`config.mk`:
```
export PLATFORM = asap7
export DESIGN_NAME = mem_access_unit
export DESIGN_NICKNAME = d
export VERILOG_FILES = /design/src/rtl/lc3b_mem_pkg.sv /design/src/rtl/mem_byte_lane.sv /design/src/rtl/mem_access_unit.sv
export SDC_FILE = /design/constraint.sdc
export NUM_CORES = 1
export LEC_CHECK = 0
export BUFFER_PORTS_ARGS = -buffer_cell BUFx4_ASAP7_75t_R
export CAP_MARGIN = 25
export CELL_PAD_IN_SITES_DETAIL_PLACEMENT = 1
export CELL_PAD_IN_SITES_GLOBAL_PLACEMENT = 1
export CORE_ASPECT_RATIO = 1.2
export CORE_MARGIN = 1
export CORE_UTILIZATION = 44
export CORNER = BC
export DETAILED_ROUTE_END_ITERATION = 10
export MAX_ROUTING_LAYER = M5
export PLACE_DENSITY_LB_ADDON = 0.08
export SLEW_MARGIN = 0
export SYNTH_ARGS = -nofsm -noshare
export SYNTH_HDL_FRONTEND = slang
export SYNTH_SLANG_ARGS = --single-unit
```
`constraint.sdc`:
```
# times in ps, capacitances in fF
create_clock -name clk -period 328 [get_ports clk]
set_input_delay 32.8 -clock clk [delete_from_list [all_inputs] [get_ports clk]]
set_output_delay 32.8 -clock clk [all_outputs]
set_load 1 [all_outputs]
```
`src/rtl/lc3b_mem_pkg.sv`:
```
// Shared definitions for the LC-3b memory-stage access controller:
// memory op encoding, access-controller FSM states and datapath widths.
package lc3b_mem_pkg;

    localparam int ADDR_W = 16;
    localparam int DATA_W = 16;

    typedef enum logic [1:0] {
        MEM_LDW = 2'b00,
        MEM_LDB = 2'b01,
        MEM_STW = 2'b10,
        MEM_STB = 2'b11
    } mem_op_e;

    typedef enum logic [1:0] {
        IDLE    = 2'b00,
        ISSUE   = 2'b01,
        CAPTURE = 2'b10,
        RESP    = 2'b11
    } mau_state_e;

    // Loads are the ops with a clear top encoding bit.
    function automatic logic op_is_load(input logic [1:0] op);
        return ~op[1];
    endfunction

endpackage

```
`src/rtl/mem_byte_lane.sv`:
```
// Combinational byte-lane steering for the memory-stage access controller.
// Load side: word pass-through or byte lane select with sign extension.
// Store side: data replication for byte stores and write-strobe generation.
// Loads never produce strobes and stores never produce load data.
module mem_byte_lane
    import lc3b_mem_pkg::*;
(
    input  logic [1:0]        op,
    input  logic              byte_sel,
    input  logic [DATA_W-1:0] store_data_in,
    input  logic [DATA_W-1:0] load_word,
    output logic [DATA_W-1:0] load_data,
    output logic [DATA_W-1:0] store_data,
    output logic              we_low,
    output logic              we_hi
);

    logic [7:0] lane;

    // Steer load/store data and strobes according to the op and the byte address bit.
    always_comb begin
        load_data  = '0;
        store_data = '0;
        we_low     = 1'b0;
        we_hi      = 1'b0;
        lane       = byte_sel ? load_word[15:8] : load_word[7:0];
        case (op)
            MEM_LDW: load_data = load_word;
            MEM_LDB: load_data = {{8{lane[7]}}, lane};
            MEM_STW: begin
                store_data = store_data_in;
                we_low     = 1'b1;
                we_hi      = 1'b1;
            end
            MEM_STB: begin
                store_data = {store_data_in[7:0], store_data_in[7:0]};
                we_hi      = byte_sel;
                we_low     = ~byte_sel;
            end
            default: begin
                load_data  = '0;
                store_data = '0;
            end
        endcase
    end

endmodule

```
`src/rtl/mem_access_unit.sv`:
```
// Memory-stage access controller for the LC-3b pipeline. Accepts one
// load/store at a time, drives port 2 of the shared block RAM (one-cycle
// synchronous read latency) and returns results over a valid/ready handshake.
// Optional feature macro: MEM_ALIGN_CHECK_EN -- word ops with an odd address
// make no memory access and complete with err_unaligned set.
module mem_access_unit
    import lc3b_mem_pkg::*;
(
    input  logic              clk,
    input  logic              rst_n,
    input  logic              req_valid,
    output logic              req_ready,
    input  logic [1:0]        req_op,
    input  logic [ADDR_W-1:0] req_addr,
    input  logic [DATA_W-1:0] req_wdata,
    input  logic [2:0]        req_dest,
    output logic [ADDR_W-1:0] mem_addr,
    output logic              mem_we_low,
    output logic              mem_we_hi,
    output logic [DATA_W-1:0] mem_wdata,
    input  logic [DATA_W-1:0] mem_rdata,
    output logic              resp_valid,
    input  logic              resp_ready,
    output logic [DATA_W-1:0] resp_data,
    output logic [2:0]        resp_dest,
    output logic              resp_is_load,
    output logic              err_unaligned
);

    mau_state_e        state_q, state_d;
    logic [1:0]        op_q;
    logic [ADDR_W-1:0] addr_q;
    logic [DATA_W-1:0] wdata_q;
    logic [2:0]        dest_q;
    logic [DATA_W-1:0] resp_data_q;
    logic [2:0]        resp_dest_q;
    logic              resp_is_load_q;
    logic              resp_err_q;
    logic              accept;
    logic              unaligned;
    logic [DATA_W-1:0] lane_load_data;
    logic [DATA_W-1:0] lane_store_data;
    logic              lane_we_low;
    logic              lane_we_hi;

`ifdef MEM_ALIGN_CHECK_EN
    assign unaligned = ~op_q[0] & addr_q[0];
`else
    assign unaligned = 1'b0;
`endif

    mem_byte_lane u_byte_lane (
        .op            (op_q),
        .byte_sel      (addr_q[0]),
        .store_data_in (wdata_q),
        .load_word     (mem_rdata),
        .load_data     (lane_load_data),
        .store_data    (lane_store_data),
        .we_low        (lane_we_low),
        .we_hi         (lane_we_hi)
    );

    // The memory always sees the word-aligned address of the held request.
    assign mem_addr      = {addr_q[ADDR_W-1:1], 1'b0};
    assign mem_wdata     = lane_store_data;
    assign resp_data     = resp_data_q;
    assign resp_dest     = resp_dest_q;
    assign resp_is_load  = resp_is_load_q;
    assign err_unaligned = resp_err_q;

    // State register; reset abandons any request in flight.
    always_ff @(posedge clk or negedge rst_n) begin
        if (!rst_n) state_q <= IDLE;
        else        state_q <= state_d;
    end

    // Next state, handshake and strobe decode; strobes only exist in ISSUE.
    always_comb begin
        state_d    = state_q;
        req_ready  = 1'b0;
        resp_valid = 1'b0;
        mem_we_low = 1'b0;
        mem_we_hi  = 1'b0;
        accept     = 1'b0;
        case (state_q)
            IDLE: begin
                req_ready = rst_n;
                accept    = req_valid & req_ready;
                if (accept) state_d = ISSUE;
            end
            ISSUE: begin
                mem_we_low = lane_we_low & ~unaligned;
                mem_we_hi  = lane_we_hi & ~unaligned;
                state_d    = CAPTURE;
            end
            CAPTURE: state_d = RESP;
            RESP: begin
                resp_valid = 1'b1;
                req_ready  = rst_n & resp_ready;
                accept     = req_valid & req_ready;
                if (resp_ready) state_d = accept ? ISSUE : IDLE;
            end
            default: state_d = IDLE;
        endcase
    end

    // Hold the accepted request for the ISSUE and CAPTURE cycles.
    always_ff @(posedge clk or negedge rst_n) begin
        if (!rst_n) begin
            op_q    <= 2'b00;
            addr_q  <= '0;
            wdata_q <= '0;
            dest_q  <= '0;
        end else if (accept) begin
            op_q    <= req_op;
            addr_q  <= req_addr;
            wdata_q <= req_wdata;
            dest_q  <= req_dest;
        end
    end

    // Capture the response once read data is valid; it stays put through RESP.
    always_ff @(posedge clk or negedge rst_n) begin
        if (!rst_n) begin
            resp_data_q    <= '0;
            resp_dest_q    <= '0;
            resp_is_load_q <= 1'b0;
            resp_err_q     <= 1'b0;
        end else if (state_q == CAPTURE) begin
            resp_data_q    <= (op_is_load(op_q) && !unaligned) ? lane_load_data : '0;
            resp_dest_q    <= dest_q;
            resp_is_load_q <= op_is_load(op_q);
            resp_err_q     <= unaligned;
        end
    end

endmodule

```
# Word-level counts from Yosys, hierarchy flattened
# Index checks and enable logic that the tools add are counted.
# W data, S select, Z words.
# word_totals
regBits	59
word_cells	39
output_inout_bits	57
inputBits	57
# classes
n_mux	15
n_eq_ne	8
bitwise	5
reduce_logical	3
# ops
op	n
$pmux W16 S2	2
$mux W16	1
$eq A2 B2 Y1 const B	4
$mux W8	1
$pmux W1 S2	4
$pmux W2 S4	1
$eq A2 B1 Y1 const B	2
$logic_not A2 Y1	2
$mux W1	4
$mux W2	2
$ne A2 B2 Y1 const B	2
$and A1 B1 Y1	3
$not A1 Y1	2
$reduce_and A2 Y1	1

# Depth between registers and ports, before layout
# Gate-level depths: netlist of the first run.
# logic_depth
ltp_word	5
ltp_mapped	7
mapped_depth_nobuf	4

# Hierarchy
# From an unflattened synthesis of the first run, not the netlist that was laid out.
# unflattened
cells_unflattened	369
hier_area_um2	50.155
# by_module_without_submodules
module	cells_each	area_each_um2	n_inst
mem_access_unit	287	41.597	1
mem_byte_lane	82	8.558	1

# Worst setup path before layout of the first run
# OpenSTA, ideal clock, no wires.
# synth_timing
path_type	reg-to-output
startpoint	register state_q[0]
endpoint	output req_ready
t_required_ps	295.2
path_stages_with_launch	8
t_arrival_ps	140.5
slack_ps	154.7
cell_sequence	DFFASRHQNx1 BUFx6f INVx4 NAND2x2 OAI21x1 BUFx2 BUFx3 AND2x2
# synth_between
elab_chain_cells	2
# synth_rtl
element	line	rtl
start, declared	mem_access_unit.sv:30	mau_state_e state_q, state_d;
start signal, assigned	mem_access_unit.sv:74	else state_q <= state_d;
$eq A2 B2 Y1 / $logic_not A2 Y1 (equally long branches)	mem_access_unit.sv:85	case (state_q)
$pmux W1 S2 *	mem_access_unit.sv:85	
end, declared	mem_access_unit.sv:12	output logic req_ready,
# Every way passes the cells marked *; elsewhere a longest branch is shown, timed or not.

# Worst setup path after layout of the first run
# layout_timing
startpoint	register op_q[1]
endpoint	output mem_wdata[13]
# layout_between
elab_chain_cells	2
# layout_rtl
element	line	rtl
start, declared	mem_access_unit.sv:31	logic [1:0] op_q;
start signal, assigned	mem_access_unit.sv:115	op_q <= req_op;
$eq A2 B2 Y1	mem_byte_lane.sv:27	case (op)
$pmux W16 S2 *	mem_byte_lane.sv:27	
end, declared	mem_access_unit.sv:20	output logic [DATA_W-1:0] mem_wdata,
# Marks and branches as above.

==> results.tsv, run 1 <==
metric	value	unit
htree depth	3	
startpoint types	register	
Slew Limit Fails	0	
gr ovfl total	0	
vias in the first global route	3528	
Antenna Cells	0	
Final Hold Fails	0	
Slew @ Worst Pin	155	ps
fin crit period	268	ps
Root Driver	BUFx4	
Final Cycle Share	81.8	%
max-cap violations	0	
post-synthesis simple-gate area fraction	16.3	%
min-delay src	req_addr[12]	
NumNets Final	517	
PostCTS Resize Cnt	0	
adder-cell share of the synthesized area	0	%
postcts setup bufs	0	
Fmax	3.73	GHz
global-route wire length before repair	1720	µm
CTS tree	done	
status	finished, final reports clean	
P_leak	0.0269	µW
routed wire length per instance	2.03	µm
via count	3435	
Layout area overhead	34.4	%
Die X	11.2	µm
cells after synthesis	302	
area of the mapped netlist	44.5	µm²
Global Route Usage Sum	12.3	%
Max clock buf depth	2	
Yosys reg bits	59	
DP Wirelength	782	µm
Compound-Gate Fraction of Synth Area	22.8	%
total clock buffers created by CTS	9	
DRT Pass-1 Iters	4	
largest net degree at the start of global routing	61	
largest family of logic cells by synthesized area	compound AO/OA/AOI/OAI gates	
row count	40	
sequential area share after synthesis	50.2	%
Routed Antenna Nets	0	
RSZ-0062 raised after global routing	false	
Crit Path Category	register to primary output	
die footprint	146	µm²
placed cell areas	58.5	µm²
Post-Route WL	1100	µm
XOR/XNOR Fraction of Synth Area	0	%
Crit Path Max Fanout	12	
hold buffers post-CTS	0	
worst relative slew slack	51.4	%
Initial DRC Count	95	
Ys Warns	1	
final setup vio count	0	
maximum VDD drop	0.00673	V
Initial Utilization	45.2	%
WL M2	382	µm
Synth cell types	25	
vias per inst	6.35	
final weighted congestion in routability-driven placement	0.572	
CP Capture Type	primary output	
worst path arrival time	236	ps
core area	98.6	µm²
clock slew at reported path FFs	14	ps
commonest non-fill, non-tap cells in the layout	BUFx4, DFFASRHQNx1, TIEHIx1	
Worst Setup Slack, final	59.5	ps
Clock Latency Late Sink	45	ps
Hold Crit Class	primary input to register	
post-route cell area	59.9	µm²
Setup Skew	2.01	ps
M3 wire length	531	µm
fraction of layout cells with a size suffix above 1	33.4	%
Worst Setup SP	op_q[1]	
DR DRC count	0	
M4 WL	106	µm
Sinks on Clock Net	59	
Ports	114	
TNS Setup	0	ps
CP required	295	ps
syn_area_per_cell	0.147	µm²
Place WS	111	ps
pwr/cell area	26200	nW/µm²
RR Startpoint	state_q[0]	
commonest non-fill, non-tap cell in the layout	BUFx4	
die height	13.0	µm
Port-buffer cells	111	
==> cells in the mapped netlist <==
cell type,n,area (µm²)
DFFASRHQNx1,59,22.4
AOI22x1,10,1.46
INVx4,1,0.0875
AND3x1,5,0.437
OAI21x1,1,0.117
AOI21x1,13,1.52
OR3x2,1,0.102
AO21x1,9,0.787
OA21x2,1,0.102
NOR2x2,1,0.146
TIELOx1,1,0.0437
OR3x1,1,0.0875
INVx1,47,2.06
OA211x2,9,1.05
AO22x1,7,0.919
AO32x1,36,4.20
NAND2x2,2,0.292
OR2x2,1,0.0875
NOR2x1,48,4.20
AND2x2,12,1.05
BUFx6f,8,1.17
BUFx3,3,0.262
BUFx2,15,1.09
NAND2x1,10,0.875
TIEHIx1,1,0.0437
==> routing by layer <==
layer / global-route usage, % / vias to the layer above / share of wire [%]
M1: - / 1275 / -
M2: 19.3 / 1881 / 35
M3: 18.5 / 201 / 48
M4: 4.00 / 78 / 9.7
M5: 4.86 / 0 / 6.8
M6: - / 0 / 0
M7: - / - / 0
==> critical path, cell delays in order (launching register included) <==
cell,delay [ps]
DFFASRHQNx1,81
INVx1,44
OA211x2,44
BUFx4,20
==> power by group <==
group | switching (µW) | internal [µW]
Combinational | 330 | 441
Sequential | 146 | 466
Clock | 88.0 | 96.3
Total | 564 | 1000
==> worst paths after layout <==
path                                 end  slack (ps)  cells past startpoint
max in group asynchronous     wdata_q[8]         265                      2
setup reg to reg               addr_q[2]         107                      4
setup / recovery           mem_wdata[13]          60                      3
min in group asynchronous     state_q[1]          28                      2
hold / removal                addr_q[12]           6                      2
hold reg to reg             resp_data[7]          39                      1
==> final cells by class <==
class                   instances  area (µm²)
well taps                      80        2.33
multi-input cells             167        17.4
repair buffers                114        11.6
fillers                       718        38.7
clock buffers                  12        1.34
flip-flops and latches         59        22.4
inverters                      48        2.14
tie cells                      61        2.67
==> through the flow <==
step                utilization [%]  std cells  hold slack, ps  power [µW]
finish                         60.7        541            6.22        1570
global route                   60.7        541            3.05        1630
CTS                            60.7        541            5.07        1580
detailed placement             59.4        529            38.6        1390
global placement               59.4        529            38.3        1380
floorplan                         -        361            15.9        1120
==> sequential cells by signal, summed over array words and instances, names as in the netlist <==
signal / cells
wdata_q: 16
resp_is_load: 1
resp_dest: 3
resp_data: 16
addr_q: 16
dest_q: 3
state_q: 2
op_q: 2
==> logic make-up (layout without fill, tap and decap cells) <==
kind of cell	Yosys count	count (layout)
and+or+nand+nor	81	81
other	2	61
buffers and inverters	74	174
AOI/OAI and AO/OA	86	86
DFF	59	59
Note: power is estimated with default switching activity, not from simulation.
==> inputs of run 2 (changes only) <==
CORE_UTILIZATION = 37   (was 44)
clock period = 220 ps   (was 328 ps; I/O delays follow)
==> run 2 against run 1 <==
  * Cell count increased by 13%
  * Register-to-register slack got worse by 78 ps
  * Power increased by 59%
  * Critical endpoint is now mem_wdata[10]
==> results.tsv, run 2 (synthesis gave the netlist of run 1 again) <==
metric	value	unit
status	finished, final reports clean	
Crit Path Category	register to primary output	
Root Driver	BUFx4	
Fmax	4.76	GHz
routed wire length per instance	1.94	µm
NumNets Final	576	
fin crit period	210	ps
DP Wirelength	803	µm
WL M2	418	µm
M4 WL	91	µm
htree depth	3	
Post-Route WL	1190	µm
Routed Antenna Nets	0	
final weighted congestion in routability-driven placement	0.558	
pwr/cell area	38200	nW/µm²
total clock buffers created by CTS	9	
crit path max-delay cell type	DFFASRHQNx1	
CP Capture Type	primary output	
Initial Utilization	37.7	%
commonest non-fill, non-tap cell in the layout	BUFx4	
Clock Latency Late Sink	45	ps
maximum VDD drop	0.00995	V
Initial DRC Count	97	
Fill cells	852	
crit path cell chain	BUFx4f -> NAND2x1 -> OA211x2 -> BUFx4	
CP required	198	ps
Final Hold Fails	0	
global-route wire length before repair	1870	µm
max-cap violations	0	
die height	14.0	µm
startpoint types	register	
Setup Skew	2.24	ps
CP peak stage delay	56	ps
die footprint	168	µm²
worst path arrival time	188	ps
worst relative slew slack	57.7	%
final setup vio count	0	
total chip power	2500	µW
row count	44	
utilization of the core after routing	55.4	%
Max clock buf depth	2	
fraction of layout cells with a size suffix above 1	41.3	%
Crit Path Max Fanout	17	
Slew Limit Fails	0	
Ports	114	
gr ovfl total	0	
P_leak	0.0309	µW
CTS tree	done	
Die X	12.0	µm
commonest non-fill, non-tap cells in the layout	BUFx4, DFFASRHQNx1, TIEHIx1	
clock slew at reported path FFs	14	ps
RSZ-0062 raised after global routing	false	
core area	118	µm²
Final Cycle Share	95.6	%
Slew @ Worst Pin	135	ps
M3 wire length	607	µm
TNS Setup	0	ps
Sinks on Clock Net	59	
Layout area overhead	46.9	%
DRT Pass-1 Iters	3	
Hold Crit Class	primary input to register	
via count	3699	
Port-buffer cells	111	
DR DRC count	0	
vias per inst	6.05	
Antenna Cells	0	
vias in the first global route	3720	
largest net degree at the start of global routing	61	
Global Route Usage Sum	11.6	%
[run 2: metal layers]
metal  GRT usage, %  part of all wire [%]
M4             3.66                   7.7
M5             3.92                   6.0
M2             17.5                    35
M7                -                     0
M3             18.6                    51
M6                -                     0
[run 2: power by group]
| group | internal [µW] | switching [µW] |
|---|---|---|
| Combinational | 712 | 565 |
| Sequential | 695 | 162 |
| Clock | 220 | 143 |
[run 2: path summary, 6_finish.rpt]
| kind | startpoint | to | slack, ps | cells past startpoint |
|---|---|---|---|---|
| setup / recovery | op_q[0] | mem_wdata[10] | 10 | 4 |
| hold / removal | resp_ready | state_q[0] | 3 | 3 |
| setup reg to reg | state_q[1] | resp_data[10] | 29 | 7 |
| hold reg to reg | resp_data[10] | resp_data[10] | 39 | 1 |
| max in group asynchronous | rst_n | resp_is_load | 173 | 2 |
| min in group asynchronous | rst_n | op_q[1] | 20 | 2 |
[run 2: worst max-delay path: cells and delay by family, from the launching register on]
family          cells  cell delay [ps]
compound gates      1               27
buf+inv             2               47
flops               1               56
simple gates        1                8
[run 2: timing repair]
item,CTS,global route
resized for setup,0,1
pin swaps,0,0
cloned,0,0
hold buffers,46,0
endpoints found under the setup margin,1,2
endpoints found under the hold margin,46,0
setup buffers,3,2
[run 2: area by class of cell]
cell class	instances	area [µm²]	area share, %
inverter	48	2.14	3.27
tap	88	2.57	3.92
tie	61	2.67	4.08
multi-input combinational	167	17.4	26.6
timing repair buffer	173	16.3	25.0
clock buffer	15	1.94	2.96
sequential	59	22.4	34.2
[run 2: through the flow]
| stage | worst slack (ps) | area [µm²] | hold slack, ps | cells |
|---|---|---|---|---|
| floorplan | 57.5 | 47.1 | 5.10 | 361 |
| global placement | 33.6 | 59.7 | 38.3 | 545 |
| detailed placement | 32.8 | 59.7 | 38.6 | 545 |
| CTS | 4.74 | 65.2 | 2.37 | 609 |
| global route | 1.74 | 65.4 | 1.70 | 611 |
| finish | 9.77 | 65.4 | 3.27 | 611 |
==> inputs of run 3 (changes only) <==
clock period = 180 ps   (was 220 ps; I/O delays follow)
==> run 3 against run 2 <==
  * The run now ends with negative setup slack unresolved
  * Non-clock buffer count grew 32
  * Combinational power grew 30%
  * First-iteration DRC count shrank 41%
  * Sequential cell count is the same
  * Wire length grew 3.5%
  * Core utilization grew 3.0 points
  * Register-to-register slack lost 25 ps
  * Sequential power grew 23%
  * Via count grew 3.9%
  * Setup slack lost 16 ps
  * Clock-buffer cell count shrank 2
  * Sequential share of layout area shrank 1.7 points
  * Critical endpoint is now mem_we_hi
==> results.tsv, run 3 (synthesis gave the netlist of run 1 again) <==
metric	value	unit
fraction of layout cells with a size suffix above 1	44.9	%
RSZ-0062 raised after global routing	true	
switching power	1110	µW
worst path arrival time	169	ps
Setup Skew	2.78	ps
Initial DRC Count	57	
vias in the first global route	3818	
largest net degree at the start of global routing	40	
WL M2	457	µm
DR DRC count	0	
CTS tree	done	
Multi-input gate area	17.7	µm²
commonest non-fill, non-tap cell in the layout	BUFx4	
final weighted congestion in routability-driven placement	0.546	
DRT Pass-1 Iters	4	
routed wire length per instance	1.91	µm
clock share of power	13.2	%
Root Driver	BUFx4	
Sw Share	35.4	%
Global Route Usage Sum	11.4	%
final cell count without fillers	645	
Fmax	5.36	GHz
worst relative slew slack	71.9	%
total chip power	3120	µW
row count	44	
M4 WL	78	µm
Final Hold Fails	0	
vias per inst	5.96	
Post-Route WL	1230	µm
Crit Path Max Fanout	3	
M3 wire length	636	µm
NumNets Final	609	
status	finished, violations left	
fin crit period	187	ps
startpoint types	register	
Final Cycle Share	104	%
Worst Setup Slack, final	-6.55	ps
via count	3844	
core area	118	µm²
maximum VDD drop	0.0117	V
Crit Path Category	register to primary output	
P_int	2020	µW
Clock Latency Late Sink	46	ps
final setup vio count	11	
utilization of the core after routing	58.4	%
CP Capture Type	primary output	
max-cap violations	0	
commonest non-fill, non-tap cells in the layout	BUFx4, BUFx2, DFFASRHQNx1, TIEHIx1, NOR2x1	
Max clock buf depth	2	
Port-buffer cells	111	
clock slew at reported path FFs	16	ps
failing checks	negative setup slack	
CP required	162	ps
DP Wirelength	834	µm
gr ovfl total	0	
placed cells	551	
register area	22.4	µm²
P_leak	0.0349	µW
Slew @ Worst Pin	90.0	ps
Die X	12.0	µm
die footprint	168	µm²
Initial Utilization	37.7	%
Routed Antenna Nets	0	
Sinks on Clock Net	59	
Slew Limit Fails	0	
global-route wire length before repair	1870	µm
Gate power share	53.2	%
htree depth	3	
die height	14.0	µm
pwr/cell area	45300	nW/µm²
total clock buffers created by CTS	9	
Layout area overhead	54.8	%
DR top layer	M5	
hold slack	2.11	ps
Fill cells	906	
Ports	114	
Sequential Power Share	33.5	%
Antenna Cells	0	
Hold Crit Class	primary input to register	
## run 3: cell types whose count changed in the layout (fill, tap and decap cells not counted), moves of 2 or more
cell,change
BUFx12,-2
BUFx2,+14
BUFx3,+12
BUFx4,-12
BUFx4f,+4
BUFx6f,+12
INVx3,+2
## run 3: layout make-up
| type | instances | area share (%) |
|---|---|---|
| tie | 61 | 3.87 |
| sequential | 59 | 32.4 |
| tap | 88 | 3.72 |
| multi-input combinational | 168 | 25.6 |
| clock buffer | 13 | 2.28 |
| inverter | 48 | 3.13 |
| timing repair buffer | 205 | 28.6 |
| clock inverter | 3 | 0.338 |
## run 3: timing repair
action	4_1_cts	5_1_grt
pin swaps	5	6
resized for setup	25	10
endpoints found under the setup margin	12	50
endpoints found under the hold margin	67	14
cloned	0	5
hold buffers	47	14
setup buffers	8	5
## run 3: worst paths after layout
check                                    from             to  slack [ps]  cells past startpoint
worst min register to register  resp_data[11]  resp_data[11]          39                      1
max in group asynchronous               rst_n      addr_q[8]         143                      3
min in group asynchronous               rst_n   resp_data[9]           6                      3
worst max-delay path               state_q[0]      mem_we_hi          -7                      4
worst min-delay path             req_addr[11]     addr_q[11]           2                      3
worst max register to register     state_q[0]    wdata_q[15]           4                      6
## run 3: power groups by stage
stage          combinational, µW  clock (µW)  sequential [µW]
2_1_floorplan               1010           0             1030
3_3_place_gp                1500           0             1070
3_5_place_dp                1510           0             1070
4_1_cts                     1640         419             1050
5_1_grt                     1750         435             1060
6_report                    1660         413             1050
## run 3: critical path, cell delays in order, from the launching register on
cell	delay [ps]
DFFASRHQNx1	59
INVx4	10
AND2x4	15
OA211x2	26
BUFx6f	13
## run 3: stage by stage
| stage | instance area, µm² | TNS (ps) | worst slack (ps) |
|---|---|---|---|
| final | 69.0 | -30.1 | -6.55 |
| after CTS | 66.8 | -51.0 | -8.52 |
| after detailed placement | 60.3 | 0 | 10.4 |
| after global placement | 60.3 | 0 | 12.7 |
| after floorplan | 47.1 | 0 | 21.5 |
| after global routing | 69.0 | -104 | -12.5 |
## run 3: routing by layer
layer	up-vias	track usage [%]
M1	1465	-
M2	2095	18.2
M3	220	18.3
M4	64	2.87
M5	0	3.33
M6	0	-
M7	-	-
